This run uses the ASAP7 PDK with modified .lib files. The gates' delay, capacitance and power values were changed, so the results differ from those of the original ASAP7. The other PDK files (.lef, .gds, wire RC) are unchanged.

File: src/rtl/cmp_result_tracker.sv
// ---------------------------------------------------------------------------
// cmp_result_tracker
//
// Downstream stage of the 4-bit magnitude comparator. Each accepted operand
// pair is registered for the next stage as (larger operand, compare code).
// The stage also keeps saturating gt/eq/lt tallies, pulses `streak` when
// RUN_LEN identical codes arrive back to back, and traps illegal codes.
//
// Parameters
//   CNT_W        width of each saturating result counter
//   RUN_LEN      consecutive identical codes that raise streak (2..15)
//
// Ports
//   clk          rising-edge clock
//   rst          asynchronous active-high reset
//   clr          synchronous clear of counters, streak FSM and err
//   in_valid     input pair valid
//   in_ready     stage can accept input (combinational)
//   in_a, in_b   operands
//   in_cmp       comparator code: [2]=a>b, [1]=a==b, [0]=a<b
//   out_valid    output register holds a sample
//   out_ready    consumer accepts output
//   out_max      larger operand (in_a when equal)
//   out_code     in_cmp of the held sample
//   gt_cnt       accepted legal samples with code 3'b100
//   eq_cnt       accepted legal samples with code 3'b010
//   lt_cnt       accepted legal samples with code 3'b001
//   streak       one-cycle pulse: run reached RUN_LEN
//   streak_code  code of the current run (meaningful in RUN/LOCKED)
//   err          sticky: an illegal in_cmp was accepted
//
// Streak FSM
//   state  | meaning
//   IDLE   | no run in progress (after reset or clr)
//   RUN    | run of streak_code in progress, run_len < RUN_LEN
//   LOCKED | run reached RUN_LEN and already pulsed; same code stays silent
// ---------------------------------------------------------------------------
module cmp_result_tracker #(
    parameter int CNT_W   = 8,
    parameter int RUN_LEN = 3
) (
    input  logic             clk,
    input  logic             rst,
    input  logic             clr,
    input  logic             in_valid,
    output logic             in_ready,
    input  logic [3:0]       in_a,
    input  logic [3:0]       in_b,
    input  logic [2:0]       in_cmp,
    output logic             out_valid,
    input  logic             out_ready,
    output logic [3:0]       out_max,
    output logic [2:0]       out_code,
    output logic [CNT_W-1:0] gt_cnt,
    output logic [CNT_W-1:0] eq_cnt,
    output logic [CNT_W-1:0] lt_cnt,
    output logic             streak,
    output logic [2:0]       streak_code,
    output logic             err
);

    localparam logic [2:0]       CODE_GT   = 3'b100;
    localparam logic [2:0]       CODE_EQ   = 3'b010;
    localparam logic [2:0]       CODE_LT   = 3'b001;
    localparam logic [CNT_W-1:0] CNT_MAX   = {CNT_W{1'b1}};
    localparam logic [CNT_W-1:0] CNT_ONE   = CNT_W'(1);
    localparam logic [3:0]       RUN_LEN_C = 4'(RUN_LEN);

    typedef enum logic [1:0] {
        IDLE   = 2'd0,
        RUN    = 2'd1,
        LOCKED = 2'd2
    } state_t;

    state_t     state;
    logic [3:0] run_len;
    logic [3:0] run_len_inc;

    logic       accept;
    logic       legal;
    logic       acc_legal;
    logic       acc_illegal;
    logic       same_code;
    logic [3:0] max_val;

    // ------------------------------------------------------------------
    // Handshake and decode
    // ------------------------------------------------------------------
    // One-entry output register: accept whenever it is empty or being
    // drained this cycle.
    assign in_ready    = !out_valid || out_ready;
    assign accept      = in_valid && in_ready;

    assign legal       = (in_cmp == CODE_GT) || (in_cmp == CODE_EQ) ||
                         (in_cmp == CODE_LT);
    assign acc_legal   = accept && legal;
    assign acc_illegal = accept && !legal;

    // The comparator already decided; trust its code rather than compare
    // again, so a downstream mismatch points at the comparator.
    assign max_val     = in_cmp[0] ? in_b : in_a;

    assign same_code   = (in_cmp == streak_code);
    assign run_len_inc = run_len + 4'd1;

    // ------------------------------------------------------------------
    // Output register. clr deliberately does not touch it: a sample
    // accepted during clr still flows downstream.
    // ------------------------------------------------------------------
    always_ff @(posedge clk or posedge rst) begin
        if (rst) begin
            out_valid <= 1'b0;
            out_max   <= 4'd0;
            out_code  <= 3'd0;
        end else if (acc_legal) begin
            out_valid <= 1'b1;
            out_max   <= max_val;
            out_code  <= in_cmp;
        end else if (out_ready) begin
            // Covers plain drains and illegal accepts, which are dropped.
            out_valid <= 1'b0;
        end
    end

    // ------------------------------------------------------------------
    // Saturating result counters and sticky error
    // ------------------------------------------------------------------
    always_ff @(posedge clk or posedge rst) begin
        if (rst) begin
            gt_cnt <= '0;
            eq_cnt <= '0;
            lt_cnt <= '0;
            err    <= 1'b0;
        end else if (clr) begin
            gt_cnt <= '0;
            eq_cnt <= '0;
            lt_cnt <= '0;
            err    <= 1'b0;
        end else begin
            if (acc_legal && in_cmp == CODE_GT && gt_cnt != CNT_MAX)
                gt_cnt <= gt_cnt + CNT_ONE;
            if (acc_legal && in_cmp == CODE_EQ && eq_cnt != CNT_MAX)
                eq_cnt <= eq_cnt + CNT_ONE;
            if (acc_legal && in_cmp == CODE_LT && lt_cnt != CNT_MAX)
                lt_cnt <= lt_cnt + CNT_ONE;
            if (acc_illegal)
                err <= 1'b1;
        end
    end

    // ------------------------------------------------------------------
    // Streak FSM with registered pulse
    // ------------------------------------------------------------------
    always_ff @(posedge clk or posedge rst) begin
        if (rst) begin
            state       <= IDLE;
            run_len     <= 4'd0;
            streak      <= 1'b0;
            streak_code <= 3'd0;
        end else if (clr) begin
            state       <= IDLE;
            run_len     <= 4'd0;
            streak      <= 1'b0;
            streak_code <= 3'd0;
        end else begin
            streak <= 1'b0;
            if (acc_legal) begin
                case (state)
                    IDLE: begin
                        // RUN_LEN >= 2, so a single sample never pulses.
                        state       <= RUN;
                        run_len     <= 4'd1;
                        streak_code <= in_cmp;
                    end
                    RUN: begin
                        if (same_code) begin
                            run_len <= run_len_inc;
                            if (run_len_inc == RUN_LEN_C) begin
                                streak <= 1'b1;
                                state  <= LOCKED;
                            end
                        end else begin
                            run_len     <= 4'd1;
                            streak_code <= in_cmp;
                        end
                    end
                    LOCKED: begin
                        // Same code keeps the lock silently; run_len is
                        // frozen at RUN_LEN so it cannot wrap.
                        if (!same_code) begin
                            state       <= RUN;
                            run_len     <= 4'd1;
                            streak_code <= in_cmp;
                        end
                    end
                    default: begin
                        state   <= IDLE;
                        run_len <= 4'd0;
                    end
                endcase
            end
        end
    end

endmodule

File: config.mk
export PLATFORM = asap7
export DESIGN_NAME = cmp_result_tracker
export DESIGN_NICKNAME = d
export VERILOG_FILES = /design/src/rtl/cmp_result_tracker.sv
export SDC_FILE = /design/constraint.sdc
export NUM_CORES = 1
export LEC_CHECK = 0
export BC_NLDM_LIB_FILES = /design/modified/asap7sc7p5t_AO_RVT_FF_nldm_211120.lib /design/modified/asap7sc7p5t_INVBUF_RVT_FF_nldm_220122.lib /design/modified/asap7sc7p5t_OA_RVT_FF_nldm_211120.lib /design/modified/asap7sc7p5t_SIMPLE_RVT_FF_nldm_211120.lib /design/modified/asap7sc7p5t_SEQ_RVT_FF_nldm_220123.lib
export BUFFER_PORTS_ARGS = -buffer_cell BUFx2_ASAP7_75t_R
export CORE_ASPECT_RATIO = 1.4
export CORE_MARGIN = 1
export CORE_UTILIZATION = 52
export CORNER = BC
export CTS_BUF_LIST = BUFx8_ASAP7_75t_R
export DETAILED_ROUTE_END_ITERATION = 8
export PLACE_DENSITY = 0.85
export SLEW_MARGIN = 15
export SYNTH_ARGS = -nofsm -noshare
export SYNTH_HDL_FRONTEND = slang
export SYNTH_SLANG_ARGS = --single-unit
File: constraint.sdc
# times in ps, capacitances in fF
create_clock -name clk -period 420 [get_ports clk]
set_input_delay 84 -clock clk [delete_from_list [all_inputs] [get_ports clk]]
set_output_delay 84 -clock clk [all_outputs]
set_load 2 [all_outputs]
File: asap7_excerpts/config.mk
# Excerpt of asap7/config.mk
# A value set with ?= is a default, which the design's own settings replace.
export DONT_USE_CELLS          = *x1p*_ASAP7* *xp*_ASAP7*
export DONT_USE_CELLS          += SDF* ICG*
export IO_PLACER_H             ?= M4
export IO_PLACER_V             ?= M5
export MIN_ROUTING_LAYER       ?= M2
export MIN_CLK_ROUTING_LAYER   ?= M4
export MAX_ROUTING_LAYER       ?= M7
File: asap7_excerpts/tech.lef
# Excerpt of asap7/lef/asap7_tech_1x_201209.lef
LAYER M2
  TYPE ROUTING ;
  DIRECTION HORIZONTAL ;
  WIDTH 0.018 ;
  PITCH 0.045 0.036 ;
END M2
LAYER M3
  TYPE ROUTING ;
  DIRECTION VERTICAL ;
  PITCH 0.036 ;
  WIDTH 0.018 ;
END M3
LAYER M4
  TYPE ROUTING ;
  DIRECTION HORIZONTAL ;
  PITCH 0.048 ;
  WIDTH 0.024 ;
END M4
LAYER M5
  TYPE ROUTING ;
  DIRECTION VERTICAL ;
  PITCH 0.048 ;
  WIDTH 0.024 ;
END M5
LAYER M6
  TYPE ROUTING ;
  DIRECTION HORIZONTAL ;
  PITCH 0.064 ;
  WIDTH 0.032 ;
END M6
LAYER M7
  TYPE ROUTING ;
  DIRECTION VERTICAL ;
  PITCH 0.064 ;
  WIDTH 0.032 ;
  TYPE ROUTING ;
  DIRECTION VERTICAL ;
END M7
# Excerpt of asap7/lef/asap7sc7p5t_28_R_1x_220121a.lef
SITE asap7sc7p5t
  CLASS CORE ;
  SIZE 0.054 BY 0.270 ;
END asap7sc7p5t
File: asap7_excerpts/setRC.tcl
# Excerpt of asap7/setRC.tcl
# kohm/um and fF/um, for estimates until the routed wires are extracted.
set_layer_rc -layer M2 -resistance 4.62311E-02 -capacitance 1.84542E-01
set_layer_rc -layer M3 -resistance 3.63251E-02 -capacitance 1.53955E-01
set_layer_rc -layer M4 -resistance 2.03083E-02 -capacitance 1.89434E-01
set_layer_rc -layer M5 -resistance 1.93005E-02 -capacitance 1.71593E-01
set_layer_rc -layer M6 -resistance 1.18619E-02 -capacitance 1.76146E-01
set_layer_rc -layer M7 -resistance 1.25311E-02 -capacitance 1.47030E-01
set_wire_rc -signal -resistance 3.23151E-02 -capacitance 1.73323E-01
set_wire_rc -clock -resistance 5.13971E-02 -capacitance 1.44549E-01
File: asap7_excerpts/modified/cells.lib
/* modified .lib (not the original values) */
/* An excerpt, not the whole library; the values are the modified ones that the flow read. It holds,
   for a selection of cell families, the type with the most total area after synthesis of the first
   run. Some cells of the worst setup path after layout of the first run are included. Delay tables
   are given for some arcs of that path, cut to the rows and columns near its slews and loads. Of an
   arc's conditions, only those that set its delay on the path are kept. The other tables are
   samples, cut to their first index points. All files have the units and conditions of the first.
   Everything else is left out. */
/* /design/modified/asap7sc7p5t_AO_RVT_FF_nldm_211120.lib (modified) */
library (asap7sc7p5t_AO_RVT_FF_nldm_211120) {
  delay_model : table_lookup;
  capacitive_load_unit (1,ff);
  leakage_power_unit : "1pW";
  time_unit : "1ps";
  voltage_unit : "1V";
  nom_voltage : 0.77;
  lu_table_template (delay_template_7x7_x1) {
    variable_1 : input_net_transition;
    variable_2 : total_output_net_capacitance;
  }
  cell (AO21x1_ASAP7_75t_R) {
    area : 0.08748;
    leakage_power () {
      value : 204.218;
    }
    pin (Y) {
      direction : output;
      function : "(A1 * A2) + (B)";
      max_capacitance : 46.08;
      timing () {
        related_pin : "B";
        timing_sense : positive_unate;
        timing_type : combinational;
        when : "(!A1 * A2)";
        cell_rise (delay_template_7x7_x1) {
          index_1 ("10, 20, 40");
          index_2 ("0.72, 1.44, 2.88");
          values ( \
            "8.75553, 10.3144, 13.2228", \
            "10.3254, 11.9166, 14.8539", \
            "12.4282, 14.0263, 16.9572" \
          );
        }
      }
    }
    pin (A1) {
      direction : input;
      capacitance : 0.694409;
      rise_capacitance : 0.694409;
      fall_capacitance : 0.684989;
    }
    pin (A2) {
      direction : input;
      capacitance : 0.710274;
      rise_capacitance : 0.710274;
      fall_capacitance : 0.710081;
    }
    pin (B) {
      direction : input;
      capacitance : 0.710599;
      rise_capacitance : 0.702036;
      fall_capacitance : 0.710599;
    }
  }
}
/* /design/modified/asap7sc7p5t_INVBUF_RVT_FF_nldm_220122.lib (modified) */
library (asap7sc7p5t_INVBUF_RVT_FF_nldm_211120) {
  lu_table_template (delay_template_7x7_x1) {
    variable_1 : input_net_transition;
    variable_2 : total_output_net_capacitance;
  }
  power_lut_template (power_template_7x7_x1) {
    variable_1 : input_transition_time;
    variable_2 : total_output_net_capacitance;
  }
  cell (BUFx2_ASAP7_75t_R) {
    area : 0.0729;
    leakage_power () {
      value : 182.655;
    }
    pin (Y) {
      direction : output;
      function : "A";
      max_capacitance : 92.16;
      timing () {
        related_pin : "A";
        timing_sense : positive_unate;
        timing_type : combinational;
        cell_fall (delay_template_7x7_x1) {
          index_1 ("5, 10");
          index_2 ("5.76, 11.52, 23.04, 46.08");
          values ( \
            "13.5947, 18.4541, 27.8752, 46.6241", \
            "14.7219, 19.5798, 29.0114, 47.7539" \
          );
        }
      }
    }
    pin (A) {
      direction : input;
      capacitance : 0.542419;
      rise_capacitance : 0.542419;
      fall_capacitance : 0.542104;
    }
  }
  cell (INVx1_ASAP7_75t_R) {
    area : 0.04374;
    leakage_power () {
      value : 78.2789;
    }
    pin (Y) {
      direction : output;
      function : "!A";
      max_capacitance : 46.08;
      timing () {
        related_pin : "A";
        timing_sense : negative_unate;
        timing_type : combinational;
        cell_rise (delay_template_7x7_x1) {
          index_1 ("10, 20, 40, 80");
          index_2 ("23.04, 46.08");
          values ( \
            "36.6135, 70.4015", \
            "38.5018, 72.2719", \
            "42.5837, 76.1656", \
            "50.3784, 83.9362" \
          );
        }
      }
      internal_power () {
        related_pin : "A";
        rise_power (power_template_7x7_x1) {
          index_1 ("5, 10, 20");
          index_2 ("0.72, 1.44, 2.88");
          values ( \
            "0.12333, 0.127019, 0.130045", \
            "0.118746, 0.120966, 0.123212", \
            "0.120347, 0.121214, 0.121938" \
          );
        }
      }
    }
    pin (A) {
      direction : input;
      capacitance : 0.717902;
      rise_capacitance : 0.717862;
      fall_capacitance : 0.717902;
    }
  }
}
/* /design/modified/asap7sc7p5t_OA_RVT_FF_nldm_211120.lib (modified) */
library (asap7sc7p5t_OA_RVT_FF_nldm_211120) {
  lu_table_template (delay_template_7x7_x1) {
    variable_1 : input_net_transition;
    variable_2 : total_output_net_capacitance;
  }
  cell (OA211x2_ASAP7_75t_R) {
    area : 0.11664;
    leakage_power () {
      value : 154.917;
    }
    pin (Y) {
      direction : output;
      function : "(A1 * B * C) + (A2 * B * C)";
      max_capacitance : 92.16;
      timing () {
        related_pin : "A1";
        timing_sense : positive_unate;
        timing_type : combinational;
        cell_rise (delay_template_7x7_x1) {
          index_1 ("5, 10, 20");
          index_2 ("1.44, 2.88");
          values ( \
            "10.4539, 12.0115", \
            "11.2205, 12.7264", \
            "12.6965, 14.239" \
          );
        }
      }
    }
    pin (A1) {
      direction : input;
      capacitance : 0.681869;
      rise_capacitance : 0.676165;
      fall_capacitance : 0.681869;
    }
    pin (A2) {
      direction : input;
      capacitance : 0.718728;
      rise_capacitance : 0.718284;
      fall_capacitance : 0.718728;
    }
    pin (B) {
      direction : input;
      capacitance : 0.550641;
      rise_capacitance : 0.550641;
      fall_capacitance : 0.542167;
    }
    pin (C) {
      direction : input;
      capacitance : 0.563549;
      rise_capacitance : 0.563549;
      fall_capacitance : 0.553319;
    }
  }
}
/* /design/modified/asap7sc7p5t_SIMPLE_RVT_FF_nldm_211120.lib (modified) */
library (asap7sc7p5t_SIMPLE_RVT_FF_nldm_250407) {
  lu_table_template (delay_template_7x7) {
    variable_1 : input_net_transition;
    variable_2 : total_output_net_capacitance;
  }
  power_lut_template (power_template_7x7) {
    variable_1 : input_transition_time;
    variable_2 : total_output_net_capacitance;
  }
  cell (AND2x2_ASAP7_75t_R) {
    area : 0.08748;
    pin (Y) {
      direction : output;
      function : "(A * B)";
      max_capacitance : 92.16;
      timing () {
        related_pin : "B";
        timing_sense : positive_unate;
        timing_type : combinational;
        cell_rise (delay_template_7x7) {
          index_1 ("40, 80, 160, 320");
          index_2 ("1.44, 2.88, 5.76");
          values ( \
            "21.978, 24.5022, 28.8608", \
            "26.5191, 29.0896, 33.4809", \
            "31.945, 34.7318, 39.2359", \
            "37.9542, 41.1303, 46.0005" \
          );
        }
      }
    }
    pin (A) {
      direction : input;
      capacitance : 0.599459;
      rise_capacitance : 0.599459;
      fall_capacitance : 0.58749;
    }
    pin (B) {
      direction : input;
      capacitance : 0.611632;
      rise_capacitance : 0.610707;
      fall_capacitance : 0.611632;
    }
  }
  cell (AND5x1_ASAP7_75t_R) {
    area : 0.11664;
    cell_leakage_power : 128.017;
    leakage_power () {
      value : 128.017;
    }
    pin (Y) {
      direction : output;
      function : "(A * B * C * D * E)";
      max_capacitance : 368.64;
      timing () {
        related_pin : "E";
        timing_sense : positive_unate;
        timing_type : combinational;
        cell_rise (delay_template_7x7) {
          index_1 ("5, 10");
          index_2 ("5.76, 11.52, 23.04");
          values ( \
            "42.8252, 58.5792, 88.7475", \
            "43.4582, 59.2107, 89.3861" \
          );
        }
      }
    }
    pin (A) {
      direction : input;
      capacitance : 0.599728;
      rise_capacitance : 0.597749;
      fall_capacitance : 0.599728;
    }
    pin (B) {
      direction : input;
      capacitance : 0.552301;
      rise_capacitance : 0.552301;
      fall_capacitance : 0.541562;
    }
    pin (C) {
      direction : input;
      capacitance : 0.550804;
      rise_capacitance : 0.550804;
      fall_capacitance : 0.539108;
    }
    pin (D) {
      direction : input;
      capacitance : 0.550462;
      rise_capacitance : 0.550462;
      fall_capacitance : 0.538125;
    }
    pin (E) {
      direction : input;
      capacitance : 0.594029;
      rise_capacitance : 0.594029;
      fall_capacitance : 0.580771;
    }
  }
  cell (NAND2x1_ASAP7_75t_R) {
    area : 0.08748;
    cell_leakage_power : 188.399;
    leakage_power () {
      value : 188.399;
    }
    pin (Y) {
      direction : output;
      function : "(!A) + (!B)";
      max_capacitance : 46.08;
      timing () {
        related_pin : "A";
        timing_sense : negative_unate;
        timing_type : combinational;
        cell_rise (delay_template_7x7) {
          index_1 ("5, 10");
          index_2 ("0.72, 1.44");
          values ( \
            "7.59984, 9.56206", \
            "9.2061, 11.18" \
          );
        }
      }
    }
    pin (A) {
      direction : input;
      capacitance : 1.44583;
      rise_capacitance : 1.44583;
      fall_capacitance : 1.40072;
    }
    pin (B) {
      direction : input;
      capacitance : 1.44794;
      rise_capacitance : 1.44578;
      fall_capacitance : 1.44794;
    }
  }
  cell (NOR2x1_ASAP7_75t_R) {
    area : 0.08748;
    cell_leakage_power : 64.2221;
    leakage_power () {
      value : 64.2221;
    }
    pin (Y) {
      direction : output;
      function : "(!A * !B)";
      max_capacitance : 46.08;
      timing () {
        related_pin : "A";
        timing_sense : negative_unate;
        timing_type : combinational;
        cell_rise (delay_template_7x7) {
          index_1 ("5, 10, 20");
          index_2 ("0.72, 1.44, 2.88");
          values ( \
            "4.1873, 5.35312, 7.6333", \
            "4.93943, 6.14246, 8.43404", \
            "5.90842, 7.34275, 9.88908" \
          );
        }
      }
    }
    pin (A) {
      direction : input;
      capacitance : 1.02407;
      rise_capacitance : 0.989585;
      fall_capacitance : 1.02407;
    }
    pin (B) {
      direction : input;
      capacitance : 1.03794;
      rise_capacitance : 1.03794;
      fall_capacitance : 1.0361;
    }
  }
  cell (OR4x1_ASAP7_75t_R) {
    area : 0.10206;
    cell_leakage_power : 107.215;
    leakage_power () {
      value : 107.215;
    }
    pin (Y) {
      direction : output;
      function : "(A) + (B) + (C) + (D)";
      max_capacitance : 46.08;
      timing () {
        related_pin : "A";
        timing_sense : positive_unate;
        timing_type : combinational;
        cell_rise (delay_template_7x7) {
          index_1 ("5, 10");
          index_2 ("0.72, 1.44, 2.88");
          values ( \
            "7.95459, 9.597, 12.6772", \
            "9.09116, 10.7355, 13.8248" \
          );
        }
      }
      internal_power () {
        related_pin : "D";
        rise_power (power_template_7x7) {
          index_1 ("5, 10, 20");
          index_2 ("0.72, 1.44");
          values ( \
            "0.153021, 0.158003", \
            "0.151696, 0.15676", \
            "0.150003, 0.153549" \
          );
        }
      }
    }
    pin (A) {
      direction : input;
      capacitance : 0.906563;
      rise_capacitance : 0.906563;
      fall_capacitance : 0.904424;
    }
    pin (B) {
      direction : input;
      capacitance : 0.84683;
      rise_capacitance : 0.830959;
      fall_capacitance : 0.84683;
    }
    pin (C) {
      direction : input;
      capacitance : 0.845021;
      rise_capacitance : 0.827539;
      fall_capacitance : 0.845021;
    }
    pin (D) {
      direction : input;
      capacitance : 0.870011;
      rise_capacitance : 0.851005;
      fall_capacitance : 0.870011;
    }
  }
  cell (TIEHIx1_ASAP7_75t_R) {
    area : 0.04374;
    cell_leakage_power : 2.22265;
    leakage_power () {
      value : 2.22265;
    }
    pin (H) {
      direction : output;
      function : "1";
    }
  }
  cell (XOR2x1_ASAP7_75t_R) {
    area : 0.17496;
    cell_leakage_power : 420.669;
    leakage_power () {
      value : 420.669;
    }
    pin (Y) {
      direction : output;
      function : "(A * !B) + (!A * B)";
      max_capacitance : 46.08;
      timing () {
        related_pin : "A";
        timing_sense : non_unate;
        timing_type : combinational;
        cell_rise (delay_template_7x7) {
          index_1 ("5, 10");
          index_2 ("0.72, 1.44, 2.88");
          values ( \
            "7.51898, 9.34387, 12.8753", \
            "8.56629, 10.3995, 13.958" \
          );
        }
      }
    }
    pin (A) {
      direction : input;
      capacitance : 2.09155;
      rise_capacitance : 2.09155;
      fall_capacitance : 2.07587;
    }
    pin (B) {
      direction : input;
      capacitance : 2.08721;
      rise_capacitance : 2.08721;
      fall_capacitance : 2.01169;
    }
  }
}
/* /design/modified/asap7sc7p5t_SEQ_RVT_FF_nldm_220123.lib (modified) */
library (asap7sc7p5t_SEQ_RVT_FF_nldm_220123) {
  lu_table_template (delay_template_7x7) {
    variable_1 : input_net_transition;
    variable_2 : total_output_net_capacitance;
  }
  power_lut_template (passive_power_template_7x1) {
    variable_1 : input_transition_time;
  }
  cell (DFFASRHQNx1_ASAP7_75t_R) {
    area : 0.37908;
    leakage_power () {
      value : 360.368;
    }
    pin (QN) {
      direction : output;
      function : "IQN";
      max_capacitance : 46.08;
      timing () {
        related_pin : "CLK";
        timing_sense : non_unate;
        timing_type : rising_edge;
        cell_rise (delay_template_7x7) {
          index_1 ("5, 10");
          index_2 ("0.72, 1.44, 2.88");
          values ( \
            "34.7273, 38.0473, 43.5271", \
            "36.1515, 39.4809, 44.9634" \
          );
        }
      }
    }
    pin (CLK) {
      direction : input;
      capacitance : 0.52831;
      rise_capacitance : 0.52831;
      fall_capacitance : 0.528106;
      internal_power () {
        when : "(!D * !RESETN * !SETN * !QN)";
        rise_power (passive_power_template_7x1) {
          index_1 ("5, 10, 20");
          values ( \
            "0.22077, 0.217576, 0.214482" \
          );
        }
      }
    }
    pin (D) {
      direction : input;
      capacitance : 0.6546;
      rise_capacitance : 0.6546;
      fall_capacitance : 0.651537;
    }
    pin (RESETN) {
      direction : input;
      capacitance : 0.843054;
      rise_capacitance : 0.843054;
      fall_capacitance : 0.840318;
    }
    pin (SETN) {
      direction : input;
      capacitance : 1.22268;
      rise_capacitance : 1.22022;
      fall_capacitance : 1.22268;
    }
    ff (IQN,IQNN) {
      clear : "!SETN";
      clocked_on : "CLK";
      next_state : "!D";
      preset : "!RESETN";
    }
  }
}
(results with the modified .lib)
* Word-level counts from Yosys, hierarchy flattened
Index checks and enable logic that the tools add are counted.
Storage, ports and cells: flip-flop bits (word level) 43, bits of input ports 16, output and inout port bits 38, word-level logic and storage cells 86
Operators by class: add/sub/neg operators 4, equal/unequal tests 14, multiplexer cells 31, reductions and logical operators 26
Operators with widths (count):
- $mux 8 | 6
- $add 8x1->8 const B | 3
- $ne 8x8->1 const B | 3
- $mux 4 | 5
- $ne 3x3->1 const B | 4
- $pmux 4 s3 | 1
- $reduce_bool 2->1 | 6
- $mux 2 | 5
- $logic_and 1x1->1 | 9
- $mux 1 | 9
- $mux 3 | 3
- $pmux 2 s3 | 1
- $pmux 3 s2 | 1
- $add 4x1->4 const B | 1
- $eq 4x2->1 const B | 1
- $reduce_and 4->1 | 1
- $eq 3x1->1 const B | 1
- $eq 3x2->1 const B | 1
- $eq 3x3->1 | 1
- $eq 3x3->1 const B | 1
- $logic_or 1x1->1 | 3
- $reduce_and 3->1 | 1
- $reduce_bool 3->1 | 1
- $eq 2x1->1 const B | 1
- other kinds (5) | 6

* Longest topological paths before layout
Gate-level depths: netlist of the first run.
depth after elaboration 8, gate-level depth with buffers 6, mapped depth without buffers 4

* Least setup slack after synthesis of the first run
No wires, ideal clock.
path kind input-to-reg, start point in in_cmp[0], end point reg run_len[2], setup time 13.8 ps, data arrival time 189.9 ps, required time 406.2 ps, slack 216.3 ps, stages on the path 5, buffers on the path 1, path through BUFx6f -> XOR2x1 -> AND4x2 -> AND5x1 -> AO221x2
On the way: cells in the longest elaborated chain, start to end 6, elaborated cells on any way between the ends 14, classes of those cells eq/ne: 5; mux: 4; reduce/logical: 5
Ends and longest elaborated chain:
- from (decl) | line 49 | input logic [2:0] in_cmp,
- parallel branches: the longest is 6 deep, another holds $mux 4
- to (signal assigned) | line 177 | run_len <= run_len_inc;
- to (decl) | line 76 | logic [3:0] run_len;
Parallel ways; which one is timed is not known. The select of a mux whose other input is x is not followed. A chain may end at the register's enable or synchronous reset.

* Worst setup path after layout of the first run
start point in clr, end point reg streak_code[1]
On the way: cells in the longest elaborated chain, start to end 2, elaborated cells on any way between the ends 5, classes of those cells eq/ne: 1; mux: 1; reduce/logical: 3
Ends and longest elaborated chain:
- from (decl) | line 44 | input logic clr,
- $ne 3x3->1 (no line) (tied with other cells)
- $reduce_and 3->1 (no line)
- to (signal assigned) | line 173 | streak_code <= in_cmp;
- to (signal assigned) | line 184 | streak_code <= in_cmp;
- to (signal assigned) | line 193 | streak_code <= in_cmp;
- to (decl) | line 58 | output logic [2:0] streak_code,
Parallel ways exist; a longest one is shown, timed or not.

* Use of the excerpt's cells after synthesis of the first run
Instances and area:
- DFFASRHQNx1 | count 43, total area 16.300 sq um
- INVx1 | count 55, total area 2.406 sq um
- OR4x1 | count 21, total area 2.143 sq um
- NOR2x1 | count 21, total area 1.837 sq um
- AND5x1 | count 15, total area 1.750 sq um
- AO21x1 | count 17, total area 1.487 sq um
- OA211x2 | count 12, total area 1.400 sq um
- BUFx2 | count 19, total area 1.385 sq um
- NAND2x1 | count 6, total area 0.525 sq um
- XOR2x1 | count 3, total area 0.525 sq um
- AND2x2 | count 4, total area 0.350 sq um
- TIEHIx1 | count 1, total area 0.044 sq um
- other types (21) | count 91, total area 10.279 sq um
- total | count 308, total area 40.430 sq um

* Cell delays on the worst setup path of the routed design of the first run
Extracted parasitics: loads include the wires, and delays are computed at the effective capacitance, not at the whole load.
Start of the path: path kind input-to-reg, arrival at the input port 84.0 ps
Arc by arc:
- BUFx2 | arc A->Y, transitions fall->fall, input wire delay 0.0 ps, input slew 0.1 ps, load capacitance 17.44 fF, cell delay 20.1 ps
- INVx1 | arc A->Y, transitions fall->rise, input wire delay 3.6 ps, input slew 37.1 ps, load capacitance 30.50 fF, cell delay 50.8 ps
- AND2x2 | arc B->Y, transitions rise->rise, input wire delay 3.0 ps, input slew 109.6 ps, load capacitance 0.71 fF, cell delay 27.2 ps
- AND5x1 | arc E->Y, transitions rise->rise, input wire delay 0.1 ps, input slew 9.0 ps, load capacitance 0.79 fF, cell delay 29.7 ps
- AO21x1 | arc B->Y, transitions rise->rise, input wire delay 0.1 ps, input slew 13.4 ps, load capacitance 0.79 fF, cell delay 9.4 ps
End of the path: data arrival time 228.0 ps, required time 432.0 ps, slack 204.0 ps

(results with the modified .lib)
==> reports/results.ini, run 1 <==
[outcome]
status = finished, final reports clean

[yosys]
synth_top_cell_by_area = DFFASRHQNx1
synth_flop_cell = DFFASRHQNx1
synth_top_area_frac = 0.4032
async_flop_share = 1.000
yosysSeqAreaShare = 0.4032
syn_area_um2 = 40.43
ys_ff_latch = 43
syn_inst = 308
synth_warnings = 1
synthDistinctLibCells = 33
yosys-top-cells-area = DFFASRHQNx1 40%, INVx1 6.0%, OR4x1 5.3%
syn_avg_cell_area_um2 = 0.1313

[timing]
rsz0062_at_grt = no
final-setup-viol-count = 0
maxSlewHeadroom = 0.6562
fin_worst_skew_ps = 2.162
setup_tns_ps = 0
period_needed_ps = 216.0
hold_slack_ps = 35.87
fmax_mhz = 4629
final_max_slew_viol_count = 0
min_period_over_period = 0.5143
tightest_slew_ps = 110.0
hold_viol = 0

[floorplanning]
core_area_um2 = 75.90
die_w_um = 9.452
ios = 54
num_rows = 38
die-height_um = 12.43
start_util = 0.5327
die_area_um2 = 117.5

[clock_network]
post_cts_resized = 0
clk_pin_slew_ps = 11
cts_buffers = 5
postCtsSetupBuffers = 0
cts_tree = built
clk_latency_ps = 27
numClockSinks = 43
clockBufferDepth = 2
h-tree-depth = 2
holdBufCountCts = 0
cts_root_buf = BUFx8

[placed_design]
dpl.hpwl_um = 584.6
io_buffer_count = 53
gp_congestion = 0.5627

[setup_path]
start_kind = primary input
timing.rr.start = streak_code[2]$_DFFE_PP0P_
critPathMaxFanout = 39
path_class = in -> reg
required_ps = 432
endpoint_kind = flop
cp-startpoint = clr
r2r_slack_ps = 246
critPathArrivalTime_ps = 228

[grt]
grt-ovfl-total = 0
grt_max_degree = 44
grt_pass1_wl_um = 1301
gr-usage-all-layers = 0.08493
grt_pass1_vias = 2879

[hold_path]
hold_start = out_max[1]$_DFFE_PP0P_
hp-class = reg -> reg

[power_and_ir_drop]
peakVddDrop_v = 0.002261
fin_total_pwr_uw = 239.3
p_leak_nw = 46.27
powerDensity_nw_per_um2 = 4994

[cells_and_area]
area_growth_pct = 18.50
multi_input_area_um2 = 19.68
regArea_um2 = 16.30
nFillCells = 429
antenna_cells = 0
final_cell_mix = 55 x INVx1, 53 x BUFx2, 43 x DFFASRHQNx1, 43 x TIEHIx1
drive_gt1_frac = 0.2744
nets = 405
layout_commonest_cell = INVx1

[job]
cap_violations = 0

[detailed_routing]
drtAntennaViolNets = 0
drt-pass1-iter-count = 4
routedWlPerCell_um = 1.721
vias = 3172
via_per_inst = 6.807
drc_errors = 0
drtIter0Drc = 103
detail_route.wirelength_um = 802

==> cell families (layout without fill, tap and decap cells) <==
family / after synthesis / after routing / share of synthesized area
AND/OR/NAND/NOR: 119 / 119 / 0.2816
AO/OA/AOI/OAI: 60 / 60 / 0.1760
XOR/XNOR: 7 / 7 / 0.02921
flip-flops: 43 / 43 / 0.4032
other: 1 / 43 / 0.001082
buffers and inverters: 78 / 118 / 0.1089
==> final cells by class <==
cell class	instances	area share
Tap cell	76	0.04626
Inverter	56	0.05143
Sequential cell	43	0.3402
Clock buffer	6	0.02191
Multi-Input combinational cell	186	0.4108
Timing Repair Buffer	54	0.08734
Clock inverter	2	0.002739
Tie cell	43	0.03926
==> worst paths after layout <==
check                                        endpoint  cells after the start
setup / recovery           streak_code[1]$_DFFE_PP0P_                      5
hold reg to reg                out_max[1]$_DFFE_PP0P_                      1
max in group asynchronous  streak_code[1]$_DFFE_PP0P_                      3
min in group asynchronous       lt_cnt[7]$_DFFE_PP0P_                      2
setup reg to reg               run_len[2]$_DFFE_PP0P_                      4
hold / removal                 out_max[1]$_DFFE_PP0P_                      1
==> metal layers <==
| layer | GRT usage | vias to the layer above | routed length (um) |
|---|---|---|---|
| M7 | 0 | - | 0 |
| M6 | 0 | 0 | 0 |
| M5 | 0.02723 | 0 | 26 |
| M4 | 0.02787 | 25 | 90 |
| M3 | 0.1824 | 229 | 426 |
| M2 | 0.1768 | 1733 | 259 |
| M1 | - | 1185 | - |
==> state kept, by name, summed over array words and instances (netlist names) <==
signal	flops
out_max	4
err	1
run_len	4
streak	1
eq_cnt	8
gt_cnt	8
out_valid	1
streak_code	3
lt_cnt	8
out_code	3
state	2
==> synth_stat cells (4+ instances only) <==
library cell	number
BUFx2	19
OAI21x1	8
AO21x1	17
AND4x1	4
OA211x2	12
AOI21x1	8
AND4x2	4
INVx1	55
OA21x2	6
AND3x1	17
OR4x1	21
OR3x1	18
OR2x2	6
DFFASRHQNx1	43
AND2x2	4
AND5x1	15
NAND2x1	6
NOR2x1	21
==> power by group <==
part | internal (mW) | switching (mW) | total [mW]
clock | 0.0477 | 0.0570 | 0.105
combinational | 0.0166 | 0.0404 | 0.0570
sequential | 0.0693 | 0.00833 | 0.0776
total | 0.134 | 0.106 | 0.239
==> critical path, stage by stage <==
cell and delay, ps:
BUFx2 20, INVx1 51, AND2x2 27, AND5x1 30
AO21x1 9
==> through the flow <==
stage,cell area [um^2],utilization,setup WS (ps),cells
6_report,47.91,0.6312,204.0,466
5_1_grt,47.91,0.6312,201.4,466
4_1_cts,47.59,0.6270,206.1,465
3_5_place_dp,46.41,0.6114,180.0,457
3_3_place_gp,46.41,0.6114,182.4,457
2_1_floorplan,42.27,-,216.3,350
No activity file was read; power rests on OpenSTA's default activity.
==> run 2: changes to the inputs <==
--- a/config.mk
+++ b/config.mk
@@ -5,6 +5,7 @@
 export SDC_FILE = /design/constraint.sdc
 export NUM_CORES = 1
 export LEC_CHECK = 0
+export ABC_AREA = 1
 export BC_NLDM_LIB_FILES = /design/modified/asap7sc7p5t_AO_RVT_FF_nldm_211120.lib /design/modified/asap7sc7p5t_INVBUF_RVT_FF_nldm_220122.lib /design/modified/asap7sc7p5t_OA_RVT_FF_nldm_211120.lib /design/modified/asap7sc7p5t_SIMPLE_RVT_FF_nldm_211120.lib /design/modified/asap7sc7p5t_SEQ_RVT_FF_nldm_220123.lib
 export BUFFER_PORTS_ARGS = -buffer_cell BUFx2_ASAP7_75t_R
 export CORE_ASPECT_RATIO = 1.4
@@ -13,7 +14,7 @@
 export CORNER = BC
 export CTS_BUF_LIST = BUFx8_ASAP7_75t_R
 export DETAILED_ROUTE_END_ITERATION = 8
-export PLACE_DENSITY = 0.85
+export PLACE_DENSITY = 0.84
 export SLEW_MARGIN = 15
 export SYNTH_ARGS = -nofsm -noshare
 export SYNTH_HDL_FRONTEND = slang
==> constraint.sdc (replaced) <==
# times in ps, capacitances in fF
create_clock -name clk -period 215 [get_ports clk]
set_input_delay 43 -clock clk [delete_from_list [all_inputs] [get_ports clk]]
set_output_delay 43 -clock clk [all_outputs]
set_load 2 [all_outputs]
(results with the modified .lib)
==> reports/results.ini, run 2 <==
[outcome]
status = finished, final reports clean

[setup_path]
worst_path_max_delay_cell = DFFASRHQNx1
cp_cell_sequence = OAI21x1 -> AOI21x1 -> NOR2x1 -> NOR2x2 -> NOR2x1 -> AOI21x1
cp_top_family = flip-flops
cp.depth = 6  ; +1
cp_num_buf_inv = 0  ; -2
start_kind = flop
critPathArrivalTime_ps = 168  ; -60 ps
required_ps = 227  ; -205 ps
endpoint_kind = flop
reg2reg_depth = 6  ; +2
path_class = reg -> reg
max_stage_delay_ps = 49  ; -2 ps
critPathMaxFanout = 11  ; -72%

[placed_design]
place_area_um2 = 52.42  ; +13%
dp.cells = 535  ; +17%
post-place-ws_ps = 51.43  ; -128.6 ps
io_buffer_count = 53  ; unchanged
dpl.hpwl_um = 646.8  ; +11%
gp_congestion = 0.5578  ; -0.87%

[timing]
fmax_mhz = 6443
tightest_slew_ps = 84.38  ; -25.63 ps
maxSlewHeadroom = 0.7363  ; +0.08008
rsz0062_at_grt = no
layout_setup_ws_ps = 59.80  ; -144.2 ps
fin_worst_skew_ps = 1.771  ; -0.3911 ps
hold_viol = 0  ; unchanged
min_period_over_period = 0.7218
final_max_slew_viol_count = 0  ; unchanged
period_needed_ps = 155.2
setup_tns_ps = 0  ; unchanged
final-setup-viol-count = 0  ; unchanged

[cells_and_area]
nFillCells = 452  ; +5.4%
drive_gt1_frac = 0.2052  ; -0.06918
antenna_cells = 0  ; unchanged
layout_commonest_cell = INVx1
fin_util = 0.6324  ; +0.001219
postLayoutCellArea_um2 = 53.48  ; +12%
stdcell_count = 543  ; +17%
final_cell_mix = 86 x INVx1, 84 x NOR2x1, 53 x BUFx2, 46 x OAI21x1
nets = 478  ; +18%
area_growth_pct = 18.82
reg.largest.list = eq_cnt: 8 flops, gt_cnt: 8 flops, lt_cnt: 8 flops

[power_and_ir_drop]
power_frac_clock = 0.345  ; -0.092
p_sw_uw = 266.9  ; +150%
p_int_uw = 279.2  ; +110%
peakVddDrop_v = 0.003920  ; +73%
p_leak_nw = 44.00  ; -4.9%
seq_power_share = 0.314  ; -0.010
powerDensity_nw_per_um2 = 10210  ; +100%
combPwrFrac = 0.341  ; +0.103
swShare = 0.4888  ; +0.04702

[floorplanning]
core_area_um2 = 84.56  ; +11%
die-height_um = 13.01  ; +4.6%
die_area_um2 = 128.3  ; +9.2%
num_rows = 40  ; +5.3%
start_util = 0.5322  ; about the same
ios = 54  ; unchanged
die_w_um = 9.862  ; +4.3%

[detailed_routing]
drt-pass1-iter-count = 3  ; -1
via_per_inst = 5.818  ; -15%
drtAntennaViolNets = 0  ; unchanged
detail_route.wirelength_um = 792  ; -1.2%
routedWlPerCell_um = 1.459  ; -15%
drtIter0Drc = 34  ; -67%
vias = 3159  ; -0.41%
drc_errors = 0  ; unchanged

[clock_network]
postCtsSetupBuffers = 0  ; unchanged
post_cts_resized = 0  ; unchanged
holdBufCountCts = 0  ; unchanged
clk_latency_ps = 26  ; about the same
h-tree-depth = 2  ; unchanged
cts_tree = built
cts_buffers = 5  ; unchanged
clockBufferDepth = 2  ; unchanged
cts_root_buf = BUFx8
clk_pin_slew_ps = 10  ; about the same
numClockSinks = 43  ; unchanged

[yosys]
syn_avg_cell_area_um2 = 0.1233  ; -6.1%
synth_common_cells = 85 x INVx1, 84 x NOR2x1, 46 x OAI21x1
synth_top_cell_by_area = DFFASRHQNx1
syn_inst = 365  ; +19%
async_flop_share = 1.000  ; unchanged
synth_flop_cell = DFFASRHQNx1
yosysSeqAreaShare = 0.3622  ; -0.04101
synthDistinctLibCells = 22  ; -33%
synth_warnings = 1  ; unchanged
synth.most_common_cell = INVx1
synth_top_area_frac = 0.3622  ; -0.04101
yosys-top-cells-area = DFFASRHQNx1 36%, NOR2x1 16%, OAI21x1 12%
syn_area_um2 = 45.01  ; +11%
ys_ff_latch = 43  ; unchanged

[grt]
gr-usage-all-layers = 0.07966  ; -0.005273
grt_max_degree = 44  ; unchanged
grt-ovfl-total = 0  ; unchanged
grt_pass1_wl_um = 1345  ; +3.4%
grt_pass1_vias = 3135  ; +8.9%

[job]
cap_violations = 0  ; unchanged

[hold_path]
whs_path_depth = 4  ; +3
hp-class = in -> reg

run 2: area by class of cell:
| class | instances | area, um^2 | share of cell area |
|---|---|---|---|
| inverters | 95 | 4.330 | 0.08097 |
| clock buffers | 5 | 0.8748 | 0.01636 |
| clock inverters | 3 | 0.1895 | 0.003544 |
| multi-input cells | 218 | 23.44 | 0.4384 |
| flip-flops and latches | 43 | 16.30 | 0.3048 |
| well taps | 80 | 2.333 | 0.04362 |
| repair buffers | 56 | 4.126 | 0.07715 |
| tie cells | 43 | 1.881 | 0.03517 |
run 2: power by group through the flow:
stage | clock network, mW | logic [mW] | registers, mW
global placement | 0 | 0.184 | 0.173
CTS | 0.192 | 0.187 | 0.172
global route | 0.200 | 0.197 | 0.173
floorplan | 0 | 0.154 | 0.171
detailed placement | 0 | 0.187 | 0.174
finish | 0.188 | 0.186 | 0.171
run 2: per-stage QoR:
stage,hold WS [ps],power (mW)
4_1_cts,29.63,0.5506
3_5_place_dp,37.45,0.3603
6_report,29.74,0.5462
2_1_floorplan,36.00,0.3245
3_3_place_gp,36.80,0.3570
5_1_grt,29.88,0.5697
run 2: kinds of logic after synthesis:
group,Yosys count,synth area share
compound gates,87,0.2106
xor+xnor,1,0.003887
buf+inv,103,0.1160
flops,43,0.3622
other cells,1,0.0009718
simple gates,130,0.3064
run 2: path summary, 6_finish.rpt:
| check | from | end | slack [ps] |
|---|---|---|---|
| setup / recovery | out_valid$_DFFE_PP0P_ | run_len[0]$_DFFE_PP0P_ | 60 |
| hold / removal | out_ready | out_valid$_DFFE_PP0P_ | 30 |
| setup reg to reg | out_valid$_DFFE_PP0P_ | run_len[0]$_DFFE_PP0P_ | 60 |
| hold reg to reg | lt_cnt[6]$_DFFE_PP0P_ | lt_cnt[6]$_DFFE_PP0P_ | 38 |
| max in group asynchronous | rst | out_max[2]$_DFFE_PP0P_ | 161 |
| min in group asynchronous | rst | gt_cnt[3]$_DFFE_PP0P_ | 30 |
run 2: routing by layer:
metal | vias up | wire, um | part of all wire | track usage
M1 | 1264 | - | - | -
M2 | 1702 | 248 | 0.31 | 0.1478
M3 | 149 | 446 | 0.56 | 0.1881
M4 | 44 | 62 | 0.078 | 0.02272
M5 | 0 | 34 | 0.043 | 0.02552
M6 | 0 | 0 | 0 | 0
M7 | - | 0 | 0 | 0
run 2: worst min-delay path: stages:
cell and delay [ps]:
BUFx2 8, NOR2x1 4, INVx1 5, NAND2x1 6
==> run 3: changes to the inputs <==
--- a/config.mk
+++ b/config.mk
@@ -5,7 +5,7 @@
 export SDC_FILE = /design/constraint.sdc
 export NUM_CORES = 1
 export LEC_CHECK = 0
-export ABC_AREA = 1
+export ABC_AREA = 0
 export BC_NLDM_LIB_FILES = /design/modified/asap7sc7p5t_AO_RVT_FF_nldm_211120.lib /design/modified/asap7sc7p5t_INVBUF_RVT_FF_nldm_220122.lib /design/modified/asap7sc7p5t_OA_RVT_FF_nldm_211120.lib /design/modified/asap7sc7p5t_SIMPLE_RVT_FF_nldm_211120.lib /design/modified/asap7sc7p5t_SEQ_RVT_FF_nldm_220123.lib
 export BUFFER_PORTS_ARGS = -buffer_cell BUFx2_ASAP7_75t_R
 export CORE_ASPECT_RATIO = 1.4
@@ -14,7 +14,7 @@
 export CORNER = BC
 export CTS_BUF_LIST = BUFx8_ASAP7_75t_R
 export DETAILED_ROUTE_END_ITERATION = 8
-export PLACE_DENSITY = 0.84
+export PLACE_DENSITY = 0.85
 export SLEW_MARGIN = 15
 export SYNTH_ARGS = -nofsm -noshare
 export SYNTH_HDL_FRONTEND = slang
==> constraint.sdc (replaced) <==
# times in ps, capacitances in fF
create_clock -name clk -period 150 [get_ports clk]
set_input_delay 30 -clock clk [delete_from_list [all_inputs] [get_ports clk]]
set_output_delay 30 -clock clk [all_outputs]
set_load 2 [all_outputs]
(results with the modified .lib)
==> reports/results.ini, run 3 (same netlist as run 1, synthesis figures left out) <==
[power_and_ir_drop]
swShare = 0.4347  ; -0.05407
p_int_uw = 373.0  ; +34%
p_sw_uw = 286.8  ; +7.4%
power_frac_clock = 0.380  ; +0.035
seq_power_share = 0.321  ; +0.007
combPwrFrac = 0.299  ; -0.042
peakVddDrop_v = 0.005108  ; +30%
p_leak_nw = 60.28  ; +37%
fin_total_pwr_uw = 659.8  ; +21%
powerDensity_nw_per_um2 = 12450  ; +22%

[floorplanning]
ios = 54  ; unchanged
core_area_um2 = 75.90  ; -10%
num_rows = 38  ; -5.0%
start_util = 0.5327  ; about the same
die_area_um2 = 117.5  ; -8.4%
die_w_um = 9.452  ; -4.2%
die-height_um = 12.43  ; -4.4%

[timing]
period_needed_ps = 156.5  ; +1.307 ps
hold_slack_ps = 12.86  ; -16.88 ps
layout_setup_ws_ps = -6.504  ; -66.31 ps
min_period_over_period = 1.043  ; +0.3215
fmax_mhz = 6390  ; -0.83%
final_max_slew_viol_count = 0  ; unchanged
final-setup-viol-count = 4  ; +4
hold_viol = 0  ; unchanged
maxSlewHeadroom = 0.8112  ; +0.07494
tightest_slew_ps = 60.40  ; -23.98 ps
setup_tns_ps = -23.12  ; -23.12 ps
rsz0062_at_grt = yes
fin_worst_skew_ps = 1.434  ; -0.3368 ps

[hold_path]
hp-class = in -> async

[cells_and_area]
antenna_cells = 0  ; unchanged
postLayoutCellArea_um2 = 52.98  ; -0.93%
fin_util = 0.6980  ; +0.06563
nets = 466  ; -2.5%
stdcell_count = 525  ; -3.3%
area_growth_pct = 31.05
drive_gt1_frac = 0.3675  ; +0.1623
multi_input_area_um2 = 19.68  ; -16%
nFillCells = 411  ; -9.1%
final_cell_mix = 58 x BUFx3, 56 x INVx1, 53 x BUFx2, 43 x DFFASRHQNx1, 43 x TIEHIx1
reg.largest.list = eq_cnt: 8 flops, gt_cnt: 8 flops, lt_cnt: 8 flops
layout_commonest_cell = BUFx3
regArea_um2 = 16.30  ; unchanged

[grt]
grt-ovfl-total = 0  ; unchanged
grt_pass1_wl_um = 1378  ; +2.5%
grt_pass1_vias = 3152  ; +0.54%
gr-usage-all-layers = 0.09088  ; +0.01122
grt_max_degree = 18  ; -59%

[detailed_routing]
detail_route.wirelength_um = 859  ; +8.5%
via_per_inst = 6.474  ; +11%
drtIter0Drc = 74  ; +120%
drt-pass1-iter-count = 4  ; +1
vias = 3399  ; +7.6%
routedWlPerCell_um = 1.636  ; +12%
drtAntennaViolNets = 0  ; unchanged
drc_errors = 0  ; unchanged

[clock_network]
clk_pin_slew_ps = 9  ; about the same
numClockSinks = 43  ; unchanged
holdBufCountCts = 0  ; unchanged
cts_buffers = 5  ; unchanged
cts_tree = built
clk_latency_ps = 25  ; about the same
clockBufferDepth = 2  ; unchanged
h-tree-depth = 2  ; unchanged
cts_root_buf = BUFx8

[placed_design]
place_area_um2 = 51.45  ; -1.8%
io_buffer_count = 53  ; unchanged
post-place-ws_ps = -4.735  ; -56.16 ps
dpl.hpwl_um = 680.5  ; +5.2%
dp.cells = 512  ; -4.3%
gp_congestion = 0.5805  ; +4.1%

[setup_path]
timing.rr.start = streak_code[0]$_DFFE_PP0P_
reg2reg_depth = 4  ; -2
timing.rr.end = run_len[1]$_DFFE_PP0P_
r2r_slack_ps = -7  ; -66 ps
path_class = reg -> reg
start_kind = flop
critPathMaxFanout = 8  ; -3
required_ps = 163  ; -65 ps
critPathArrivalTime_ps = 169  ; +2 ps
endpoint_kind = flop

[job]
cap_violations = 0  ; unchanged

[outcome]
status = finished, violations left
violations = negative setup slack

[run 3: cell count changes in the layout (fill, tap and decap cells not counted), sizes merged, moves of 4 or more]
cell / before / now
BUF: 61 / 120
OR4: 0 / 21
AND4: 0 / 8
OAI21: 46 / 8
AND3: 2 / 18
OA211: 3 / 12
NOR3: 30 / 0
INV: 98 / 57
OR3: 0 / 19
AO21: 21 / 17
AND5: 0 / 15
NOR2: 88 / 21
OR2: 0 / 6
[run 3: power by group through the flow]
stage,clock [mW],sequential [mW],combinational [mW]
after floorplan,0,0.214,0.131
after global placement,0,0.214,0.188
after detailed placement,0,0.215,0.190
after CTS,0.251,0.212,0.191
after global routing,0.265,0.213,0.206
final,0.251,0.212,0.197
[run 3: metal layers]
layer | part of all wire | track usage | wire (um)
M2 | 0.31 | 0.1748 | 270
M3 | 0.55 | 0.2059 | 472
M4 | 0.097 | 0.02857 | 83
M5 | 0.040 | 0.03195 | 34
M6 | 0 | 0 | 0
M7 | 0 | 0 | 0
[run 3: what timing repair did]
action / CTS / global route
pin swaps: 2 / 2
endpoints found under the hold margin: 0 / 0
setup buffers: 1 / 6
gates resized for setup: 0 / 0
setup endpoints to repair: 4 / 7
[run 3: critical path, cell delays in order (launching register included)]
cell and delay (ps):
DFFASRHQNx1 44, XOR2x1 19, AND4x2 35, AND5x1 30, AO221x2 13
[run 3: cell type report]
cell class                 count  share of cell area
inverter                      56             0.04651
tap                           76             0.04183
clock inverter                 1           0.0008255
multi-input combinational    186              0.3715
tie                           43             0.03550
clock buffer                   5             0.01651
timing repair buffer         115              0.1797
sequential                    43              0.3076
[run 3: how the worst max path moves through the flow]
stage,start,to,slack [ps],depth (start not counted)
CTS,streak_code[2]$_DFFE_PP0P_,run_len[1]$_DFFE_PP0P_,-4,4
floorplan,streak_code[1]$_DFFE_PP0P_,streak$_DFF_PP0_,-12,4
global route,streak_code[0]$_DFFE_PP0P_,run_len[1]$_DFFE_PP0P_,-8,4
finish,streak_code[0]$_DFFE_PP0P_,run_len[1]$_DFFE_PP0P_,-7,4
global placement,streak_code[1]$_DFFE_PP0P_,streak$_DFF_PP0_,-3,4
detailed placement,streak_code[1]$_DFFE_PP0P_,streak$_DFF_PP0_,-5,4
